### src/rtl/eth_pkt_if_field_replace_if.sv
// Packet stream interface: one word per val/ready handshake, framed by sop/eop.
// mod gives the valid byte count of the eop word and is carried through untouched.
interface eth_pkt_if #(
   parameter int unsigned D_WIDTH     = 64,
   parameter int unsigned TUSER_WIDTH = 4
);
   localparam int unsigned MOD_WIDTH = (D_WIDTH > 8) ? $clog2(D_WIDTH / 8) : 1;

   logic [D_WIDTH-1:0]     data;
   logic [TUSER_WIDTH-1:0] tuser;
   logic                   sop;
   logic                   eop;
   logic [MOD_WIDTH-1:0]   mod;
   logic                   val;
   logic                   ready;

   modport i (input data, tuser, sop, eop, mod, val, output ready);
   modport o (output data, tuser, sop, eop, mod, val, input ready);
endinterface

### src/rtl/eth_pkt_if_field_replace.sv
// Registered multi-slot byte-lane replacer for the eth_pkt_if stream. Slot config is
// snapshotted on each SOP word so a packet is never rewritten with mixed settings.
module eth_pkt_if_field_replace #(
   parameter int unsigned SLOT_CNT    = 4,
   parameter int unsigned WCNT_WIDTH  = 8,
   parameter int unsigned D_WIDTH     = 64,
   parameter int unsigned TUSER_WIDTH = 4
) (
   input  logic                           clk_i,
   input  logic                           rst_i,
   input  logic [SLOT_CNT-1:0]            slot_en_i,
   input  logic [SLOT_CNT*WCNT_WIDTH-1:0] slot_word_i,
   input  logic [SLOT_CNT*D_WIDTH/8-1:0]  slot_mask_i,
   input  logic [SLOT_CNT*D_WIDTH-1:0]    slot_data_i,
   input  logic                           tuser_replace_en_i,
   input  logic [TUSER_WIDTH-1:0]         tuser_i,
   output logic [SLOT_CNT-1:0]            hit_o,
   output logic                           err_o,
   eth_pkt_if.i                           pkt_i,
   eth_pkt_if.o                           pkt_o
);
   localparam int unsigned BYTE_CNT  = D_WIDTH / 8;
   localparam int unsigned MOD_WIDTH = (D_WIDTH > 8) ? $clog2(D_WIDTH / 8) : 1;

   typedef enum logic [0:0] {StIdle, StInPkt} state_e;

   state_e st_q, st_d;

   logic [WCNT_WIDTH-1:0]          cnt_q, cnt_d, cnt_e;
   logic [SLOT_CNT-1:0]            en_q, en_e;
   logic [SLOT_CNT*WCNT_WIDTH-1:0] word_q, word_e;
   logic [SLOT_CNT*BYTE_CNT-1:0]   mask_q, mask_e;
   logic [SLOT_CNT*D_WIDTH-1:0]    sdata_q, sdata_e;

   logic                   rdy, acc, active, err_d;
   logic [SLOT_CNT-1:0]    match, hit_d, hit_q;
   logic [BYTE_CNT-1:0]    lane_taken;
   logic [D_WIDTH-1:0]     data_d, data_q;
   logic [TUSER_WIDTH-1:0] tuser_d, tuser_q;
   logic                   sop_q, eop_q, val_q, err_q;
   logic [MOD_WIDTH-1:0]   mod_q;

   assign rdy         = !val_q || pkt_o.ready;
   assign pkt_i.ready = rdy;
   assign acc         = pkt_i.val && rdy;

   always_ff @(posedge clk_i or negedge rst_i) begin
      if (!rst_i) st_q <= StIdle;
      else        st_q <= st_d;
   end

   // A stray SOP inside a packet restarts framing exactly like a fresh SOP.
   always_comb begin
      st_d = st_q;
      if (acc) begin
         if (pkt_i.sop)                          st_d = pkt_i.eop ? StIdle : StInPkt;
         else if (st_q == StInPkt && pkt_i.eop)  st_d = StIdle;
      end
   end

   always_comb begin
      en_e    = pkt_i.sop ? slot_en_i   : en_q;
      word_e  = pkt_i.sop ? slot_word_i : word_q;
      mask_e  = pkt_i.sop ? slot_mask_i : mask_q;
      sdata_e = pkt_i.sop ? slot_data_i : sdata_q;
      cnt_e   = pkt_i.sop ? '0 : cnt_q;
      active  = acc && (pkt_i.sop || st_q == StInPkt);
      err_d   = acc && (pkt_i.sop ? (st_q == StInPkt) : (st_q == StIdle));

      // cnt_q holds the offset of the next word; it saturates instead of wrapping.
      cnt_d = cnt_q;
      if (active) cnt_d = (cnt_e == '1) ? cnt_e : cnt_e + 1'b1;

      for (int s = 0; s < SLOT_CNT; s++) begin
         match[s] = active && en_e[s] && (word_e[s*WCNT_WIDTH +: WCNT_WIDTH] == cnt_e);
      end

      // Mask MSB pairs with lane 0 (first wire byte), mirroring the data layout.
      data_d     = pkt_i.data;
      hit_d      = '0;
      lane_taken = '0;
      for (int s = 0; s < SLOT_CNT; s++) begin
         for (int k = 0; k < BYTE_CNT; k++) begin
            if (match[s] && mask_e[s*BYTE_CNT + BYTE_CNT-1-k] && !lane_taken[k]) begin
               lane_taken[k]               = 1'b1;
               hit_d[s]                    = 1'b1;
               data_d[D_WIDTH-1-8*k -: 8] = sdata_e[s*D_WIDTH + D_WIDTH-1-8*k -: 8];
            end
         end
      end

      tuser_d = (pkt_i.sop && tuser_replace_en_i) ? tuser_i : pkt_i.tuser;
   end

   always_ff @(posedge clk_i or negedge rst_i) begin
      if (!rst_i) begin
         cnt_q   <= '0;
         en_q    <= '0;
         word_q  <= '0;
         mask_q  <= '0;
         sdata_q <= '0;
      end else begin
         cnt_q <= cnt_d;
         if (acc && pkt_i.sop) begin
            en_q    <= slot_en_i;
            word_q  <= slot_word_i;
            mask_q  <= slot_mask_i;
            sdata_q <= slot_data_i;
         end
      end
   end

   always_ff @(posedge clk_i or negedge rst_i) begin
      if (!rst_i) begin
         val_q   <= 1'b0;
         data_q  <= '0;
         tuser_q <= '0;
         sop_q   <= 1'b0;
         eop_q   <= 1'b0;
         mod_q   <= '0;
         hit_q   <= '0;
         err_q   <= 1'b0;
      end else begin
         hit_q <= hit_d;
         err_q <= err_d;
         if (rdy) begin
            val_q <= pkt_i.val;
            if (pkt_i.val) begin
               data_q  <= data_d;
               tuser_q <= tuser_d;
               sop_q   <= pkt_i.sop;
               eop_q   <= pkt_i.eop;
               mod_q   <= pkt_i.mod;
            end
         end
      end
   end

   assign pkt_o.val   = val_q;
   assign pkt_o.data  = data_q;
   assign pkt_o.tuser = tuser_q;
   assign pkt_o.sop   = sop_q;
   assign pkt_o.eop   = eop_q;
   assign pkt_o.mod   = mod_q;
   assign hit_o       = hit_q;
   assign err_o       = err_q;
endmodule

### src/flat_wrapper.sv
// flat-port wrapper written by rule: the top's interface ports become plain ports
module eth_pkt_if_field_replace_flat 
#(
   parameter int unsigned SLOT_CNT    = 4,
   parameter int unsigned WCNT_WIDTH  = 8,
   parameter int unsigned D_WIDTH     = 64,
   parameter int unsigned TUSER_WIDTH = 4
)
  (clk_i, rst_i, slot_en_i, slot_word_i, slot_mask_i, slot_data_i, tuser_replace_en_i, tuser_i, hit_o, err_o, pkt_i_data, pkt_i_tuser, pkt_i_sop, pkt_i_eop, pkt_i_mod, pkt_i_val, pkt_i_ready, pkt_o_data, pkt_o_tuser, pkt_o_sop, pkt_o_eop, pkt_o_mod, pkt_o_val, pkt_o_ready);
  eth_pkt_if #(.D_WIDTH(D_WIDTH), .TUSER_WIDTH(TUSER_WIDTH)) pkt_i_i ();
  eth_pkt_if #(.D_WIDTH(D_WIDTH), .TUSER_WIDTH(TUSER_WIDTH)) pkt_o_i ();
  input  logic clk_i;
  input  logic rst_i;
  input  logic [SLOT_CNT-1:0] slot_en_i;
  input  logic [SLOT_CNT*WCNT_WIDTH-1:0] slot_word_i;
  input  logic [SLOT_CNT*D_WIDTH/8-1:0] slot_mask_i;
  input  logic [SLOT_CNT*D_WIDTH-1:0] slot_data_i;
  input  logic tuser_replace_en_i;
  input  logic [TUSER_WIDTH-1:0] tuser_i;
  output logic [SLOT_CNT-1:0] hit_o;
  output logic err_o;
  input wire logic [$bits(pkt_i_i.data)-1:0] pkt_i_data;
  input wire logic [$bits(pkt_i_i.tuser)-1:0] pkt_i_tuser;
  input wire logic [$bits(pkt_i_i.sop)-1:0] pkt_i_sop;
  input wire logic [$bits(pkt_i_i.eop)-1:0] pkt_i_eop;
  input wire logic [$bits(pkt_i_i.mod)-1:0] pkt_i_mod;
  input wire logic [$bits(pkt_i_i.val)-1:0] pkt_i_val;
  output wire logic [$bits(pkt_i_i.ready)-1:0] pkt_i_ready;
  output wire logic [$bits(pkt_o_i.data)-1:0] pkt_o_data;
  output wire logic [$bits(pkt_o_i.tuser)-1:0] pkt_o_tuser;
  output wire logic [$bits(pkt_o_i.sop)-1:0] pkt_o_sop;
  output wire logic [$bits(pkt_o_i.eop)-1:0] pkt_o_eop;
  output wire logic [$bits(pkt_o_i.mod)-1:0] pkt_o_mod;
  output wire logic [$bits(pkt_o_i.val)-1:0] pkt_o_val;
  input wire logic [$bits(pkt_o_i.ready)-1:0] pkt_o_ready;
  assign pkt_i_i.data = pkt_i_data;
  assign pkt_i_i.tuser = pkt_i_tuser;
  assign pkt_i_i.sop = pkt_i_sop;
  assign pkt_i_i.eop = pkt_i_eop;
  assign pkt_i_i.mod = pkt_i_mod;
  assign pkt_i_i.val = pkt_i_val;
  assign pkt_i_ready = pkt_i_i.ready;
  assign pkt_o_data = pkt_o_i.data;
  assign pkt_o_tuser = pkt_o_i.tuser;
  assign pkt_o_sop = pkt_o_i.sop;
  assign pkt_o_eop = pkt_o_i.eop;
  assign pkt_o_mod = pkt_o_i.mod;
  assign pkt_o_val = pkt_o_i.val;
  assign pkt_o_i.ready = pkt_o_ready;
  eth_pkt_if_field_replace #(.SLOT_CNT(SLOT_CNT), .WCNT_WIDTH(WCNT_WIDTH), .D_WIDTH(D_WIDTH), .TUSER_WIDTH(TUSER_WIDTH)) u_core (.clk_i(clk_i), .rst_i(rst_i), .slot_en_i(slot_en_i), .slot_word_i(slot_word_i), .slot_mask_i(slot_mask_i), .slot_data_i(slot_data_i), .tuser_replace_en_i(tuser_replace_en_i), .tuser_i(tuser_i), .hit_o(hit_o), .err_o(err_o), .pkt_i(pkt_i_i), .pkt_o(pkt_o_i));
endmodule
### config.mk
export PLATFORM = ihp-sg13g2
export DESIGN_NAME = eth_pkt_if_field_replace_flat
export DESIGN_NICKNAME = d
export VERILOG_FILES = /design/src/rtl/eth_pkt_if_field_replace_if.sv /design/src/rtl/eth_pkt_if_field_replace.sv /design/src/flat_wrapper.sv
export SDC_FILE = /design/constraint.sdc
export NUM_CORES = 1
export LEC_CHECK = 0
export BUFFER_PORTS_ARGS = -buffer_cell sg13g2_buf_4
export CORE_ASPECT_RATIO = 0.7
export CORE_MARGIN = 20
export CORE_UTILIZATION = 51
export CTS_CLUSTER_SIZE = 6
export DETAILED_ROUTE_END_ITERATION = 8
export GPL_TIMING_DRIVEN = 0
export PLACE_DENSITY_LB_ADDON = 0.08
export SKIP_CTS_REPAIR_TIMING = 1
export SYNTH_ARGS = -nofsm -noshare
export SYNTH_HDL_FRONTEND = slang
export SYNTH_SLANG_ARGS = --single-unit
### constraint.sdc
create_clock -name clk_i -period 1.8 [get_ports clk_i]
set_clock_uncertainty 0.2 [all_clocks]
set_input_delay 0 -clock clk_i [delete_from_list [all_inputs] [get_ports clk_i]]
set_output_delay 0 -clock clk_i [all_outputs]
set_load 0.01 [all_outputs]
==> impl_metrics.yaml, run 1 <==
yosys:
  ys_warn_count: 1
  synth.cells.most_frequent: "mux2_1, dfrbpq_1, o21ai_1"
  synth_compound_area_frac: 0.1043
  yosysMostFrequentCell: "mux2_1"
  synth_top_area_frac: 0.4868
  ys_top_cells_by_area: "dfrbpq_1, mux2_1, o21ai_1, nand2b_1, a221oi_1"
  netlist_area_mm2: 0.04147
  synthXorXnorAreaFrac: 0.004551
  ys_seq_elements: 412
  synth_mux_area_frac: 0.2135
  synth_nets: 2593
  syn_inst: 2187
  synth.largest_area_cell: "dfrbpq_1"
  syn_avg_cell_area_um2: 18.96
  yosysSeqAreaShare: 0.4868
  synth_comb_area_leader: "multiplexers"
  yosys.area_share.simple: 0.1246
  yosysUniqueCellTypes: 35
  synthFlopType: "dfrbpq_1"
cells_and_area:
  regArea_mm2: 0.02019
  fin_nets: 3923
  drive_gt1_frac: 0.2489
  multi_input_area_mm2: 0.01864
  fillCellCount: 2644
  final_area_mm2: 0.06466
  flow.area_growth_from_synthesis_pct: 55.93
timing:
  timing.fmax_mhz: 401.9
  finalSetupTns_ns: -35.44
  min_period_ns: 2.488
  worst_pin_slew_ns: 0.4460
  report.final.slew_viol_count: 0
  whs_ns: 0.05470
  fin_crit_sh: 1.382
  relSlewSlack: 0.8221
  hold_violations: 0
  drv_fanout: 2
  setup_violations: 77
  timing.final.ws_setup_ns: -0.6884
  rsz0062_at_grt: "yes"
detailed_routing:
  drt_iter0_drc: 2226
  first_pass_iters: 5
  wire_per_inst_um: 41.60
  vias_per_cell: 6.787
  wl_mm: 146.9
  vias: 23971
  drc_errors: 0
  ant_nets: 0
critical_path:
  crit_path_start_kind: "register"
  crit_path_max_fanout: 8
  cp_data_required_time_ns: 1.79
  rrSetupSlack_ns: -0.69
  critPathCaptureType: "register"
  path_class: "register to register"
  arrival_ns: 2.48
  reg2reg_depth: 17
clock_tree:
  clock_latency_ns: 0.33
  numCtsBuffers: 86
  cts_tree: "built"
  h-tree-depth: 4
  cts_buffer_depth: 3
  root_buffer: "buf_16"
  clock-sinks: 412
  clk_pin_slew_ns: 0.02
power_and_ir_drop:
  vdd_drop_max_mv: 13.38
  power.leakage_nw: 1752
  power_density_mw_per_mm2: 485.5
floorplan:
  rows: 62
  die_h_um: 278.6
  tap_cells: 0
  design.core.area_mm2: 0.07976
  die_area_mm2: 0.1061
  start_util: 0.5199
  die_w_um: 380.8
  pin_count: 486
placed_design:
  port_buffers: 484
  dpl_cell_area_mm2: 0.05006
  post-dp-hpwl_mm: 104.8
  place_congestion: 0.5424
global_routing:
  grt_pass1_vias: 21186
  grt_overflow: 0
  grt_max_degree: 17
  grt_pass1_wl_mm: 180.7
  track_usage: 0.1540
  antenna_found_initial: 0
hold_path:
  timing.hold.worst_path_depth: 3
  hp-class: "input port to register"
run_status:
  violations: "fanout limit, setup timing"
  outcome: "finished, violations left"
run:
  maxCapViolations: 0
logic make-up after synthesis:
kind of cell / after synthesis
xor gates and xnor gates: 13
and+or+nand+nor: 588
AOI/OAI and AO/OA: 407
DFF: 412
buffers and inverters: 279
muxes: 488
critical path, stage by stage, from the launching register on:
cell and delay, ns:
dfrbpq_2 0.20, buf_16 0.08, xnor2_1 0.11, and4_1 0.18
nand4_1 0.17, buf_4 0.14, buf_1 0.08, buf_1 0.07
a221oi_1 0.20, buf_4 0.16, buf_16 0.07, a21o_1 0.08
buf_8 0.09, buf_16 0.07, a21o_1 0.08, buf_8 0.09
nand3_1 0.16, a22oi_1 0.10
metrics by stage:
stage               utilization  worst slack, ns  instances  power (mW)
floorplan                     -         0.003886       2187       17.03
global placement         0.6080           -1.575       2671       18.79
detailed placement       0.6276           -1.574       2886       18.97
CTS                      0.6832           -1.235       2988       30.15
global route             0.8107          -0.7922       3531       32.03
finish                   0.8107          -0.6884       3532       31.40
area by class of cell:
class | count | share of cell area
multi-input combinational | 1496 | 0.2883
sequential | 412 | 0.3122
clock inverter | 1 | 0.0001122
timing repair buffer | 1256 | 0.2855
clock buffer | 101 | 0.06849
antenna | 1 | 0.00008418
inverter | 79 | 0.007155
buffer | 186 | 0.03822
power by group:
part	switching (mW)	internal, mW
Combinational	2.11	3.02
Clock	3.50	7.83
Sequential	0.658	14.3
Total	6.27	25.1
path summary, 6_finish.rpt:
| kind | start | to |
|---|---|---|
| setup / recovery | u_core.cnt_q[6] | u_core.pkt_o.data[8] |
| hold / removal | slot_word_i[3] | u_core.word_q[3] |
| setup reg to reg | u_core.cnt_q[6] | u_core.pkt_o.data[8] |
| hold reg to reg | u_core.pkt_o.data[14] | u_core.pkt_o.data[14] |
| max in group asynchronous | rst_i | u_core.sdata_q[80] |
| min in group asynchronous | rst_i | u_core.sdata_q[53] |
registers in the layout, indices dropped and copies added (netlist names):
name	count
u_core.cnt_q	8
u_core.en_q	4
u_core.err_o	1
u_core.hit_o	4
u_core.mask_q	32
u_core.pkt_o.data	64
u_core.pkt_o.eop	1
u_core.pkt_o.mod	3
u_core.pkt_o.sop	1
u_core.pkt_o.tuser	4
u_core.pkt_o.val	1
u_core.sdata_q	256
u_core.st_q	1
u_core.word_q	32
routing by layer:
layer / global-route usage / wire [µm]
Metal5: 0.003542 / 636
Metal4: 0.008615 / 11720
Metal2: 0.3645 / 72370
Metal3: 0.2507 / 62220
layout by cell type, fill, tap and decap left out, types with 80 or more instances in the layout:
cell type      Yosys  layout
dfrbpq_1         412     410
o21ai_1          207     207
a221oi_1          84      84
nand2_1          118     113
nand2b_1         153     153
buf_2             70      90
dlygate4sd3_1      0     485
mux2_1           488     488
buf_16             1     114
buf_4             52     564
buf_1             58     219
nor2_1            82      80
Power figures use the tool's default switching activity.
==> run 2, diff against run 1 <==
- CORE_UTILIZATION: 51 -> 52
- CTS_BUF_LIST: unset -> sg13g2_buf_8
==> impl_metrics.yaml, run 2 (same netlist as run 1, synthesis figures left out) <==
detailed_routing:
  wl_mm: 154.2
  first_pass_iters: 5
  ant_nets: 0
  drc_errors: 0
  drt_iter0_drc: 2499
  wire_per_inst_um: 42.57
  vias_per_cell: 6.892
  vias: 24962
placed_design:
  post-dp-hpwl_mm: 105.8
  dpl_cell_area_mm2: 0.05004
  port_buffers: 484
  dp_cells: 2884
  place_congestion: 0.5517
  post-place-ws_ns: -1.601
clock_tree:
  clock_latency_ns: 0.36
  clk_pin_slew_ns: 0.03
  root_buffer: "buf_8"
  numCtsBuffers: 86
  h-tree-depth: 4
  cts_tree: "built"
  cts_buffer_depth: 3
  clock-sinks: 412
floorplan:
  die_w_um: 377.5
  die_area_mm2: 0.1043
  rows: 61
  start_util: 0.5337
  die_h_um: 276.3
  design.core.area_mm2: 0.07770
  tap_cells: 0
  pin_count: 486
timing:
  report.final.slew_viol_count: 0
  drv_fanout: 1
  relSlewSlack: 0.8292
  hold_violations: 0
  finalSetupTns_ns: -26.00
  timing.fmax_mhz: 442.2
  rsz0062_at_grt: "yes"
  worst_pin_slew_ns: 0.4283
  setup_violations: 89
  min_period_ns: 2.262
  fin_crit_sh: 1.256
  timing.final.ws_setup_ns: -0.4617
critical_path:
  path_class: "register to register"
  crit_path_start_kind: "register"
  arrival_ns: 2.28
  critPathCaptureType: "register"
  crit_path_max_fanout: 8
  cp_data_required_time_ns: 1.82
cells_and_area:
  layout_common_cells: "dlygate4sd3_1, buf_4, mux2_1"
  final_area_mm2: 0.06436
  fin_nets: 4014
  drive_gt1_frac: 0.2482
  top_register: "u_core.sdata_q"
  largest_reg_flops: 256
  fillCellCount: 2455
  flow.area_growth_from_synthesis_pct: 55.20
  mostFrequentLayoutCell: "dlygate4sd3_1"
  final_cell_count_no_fill: 3622
  n_antenna_cell: 0
power_and_ir_drop:
  power.leakage_nw: 1632
  power_density_mw_per_mm2: 421.1
  vdd_drop_max_mv: 7.884
run_status:
  outcome: "finished, violations left"
  violations: "fanout limit, setup timing"
global_routing:
  grt_max_degree: 17
  grt_pass1_wl_mm: 180.6
  grt_overflow: 0
  antenna_found_initial: 0
  track_usage: 0.1559
  grt_pass1_vias: 21211
hold_path:
  hp-class: "input port to register"
run:
  maxCapViolations: 0
-- run 2: metal layers --
metal	track usage	up-vias	routed length, µm
Metal5	0.003836	-	537
Metal4	0.005741	38	15940
Metal2	0.3698	12141	74670
Metal3	0.2554	1786	63050
Metal1	-	10997	-
-- run 2: cell type report --
type	instances	area (µm²)	share of cell area
sequential	412	20190	0.3137
buffer	188	2674	0.04156
clock inverter	5	29.03	0.0004511
multi-input combinational	1496	18640	0.2896
inverter	79	460.9	0.007161
timing repair buffer	1345	20080	0.3120
clock buffer	97	2288	0.03555
-- run 2: power by group --
part	total, mW	internal, mW	switching, mW
combinational	5.34	3.14	2.19
sequential	14.9	14.3	0.692
clock	6.82	3.96	2.86
total	27.1	21.4	5.74
-- run 2: worst paths after layout --
check                                 startpoint                     to  slack (ns)  depth (start not counted)
worst max register to register   u_core.cnt_q[4]  u_core.pkt_o.data[47]       -0.46                         14
worst max-delay path             u_core.cnt_q[4]  u_core.pkt_o.data[47]       -0.46                         14
min in group asynchronous                  rst_i    u_core.sdata_q[119]        0.27                          3
worst min-delay path             slot_word_i[23]      u_core.word_q[23]        0.03                          4
worst min register to register  u_core.word_q[7]       u_core.word_q[7]        0.10                          2
max in group asynchronous                  rst_i  u_core.pkt_o.data[31]        0.36                          6
-- run 2: critical path, cell delays in order (launching register included) --
cell	delay, ns
dfrbpq_1	0.19
buf_8	0.09
nand2b_1	0.08
and4_1	0.17
nand4_1	0.17
buf_4	0.15
a221oi_1	0.24
buf_4	0.18
buf_16	0.07
or2_2	0.10
nor3_2	0.04
buf_4	0.09
buf_16	0.08
a221oi_1	0.17
a22oi_1	0.10
-- run 2: metrics by stage --
stage | power, mW | hold WS [ns] | util
CTS | 25.56 | -0.4274 | 0.6739
detailed placement | 18.98 | -0.03473 | 0.6441
global placement | 18.78 | -0.03789 | 0.6242
finish | 27.10 | 0.02676 | 0.8283
global route | 27.66 | -0.01457 | 0.8283
floorplan | 17.03 | -0.1188 | -
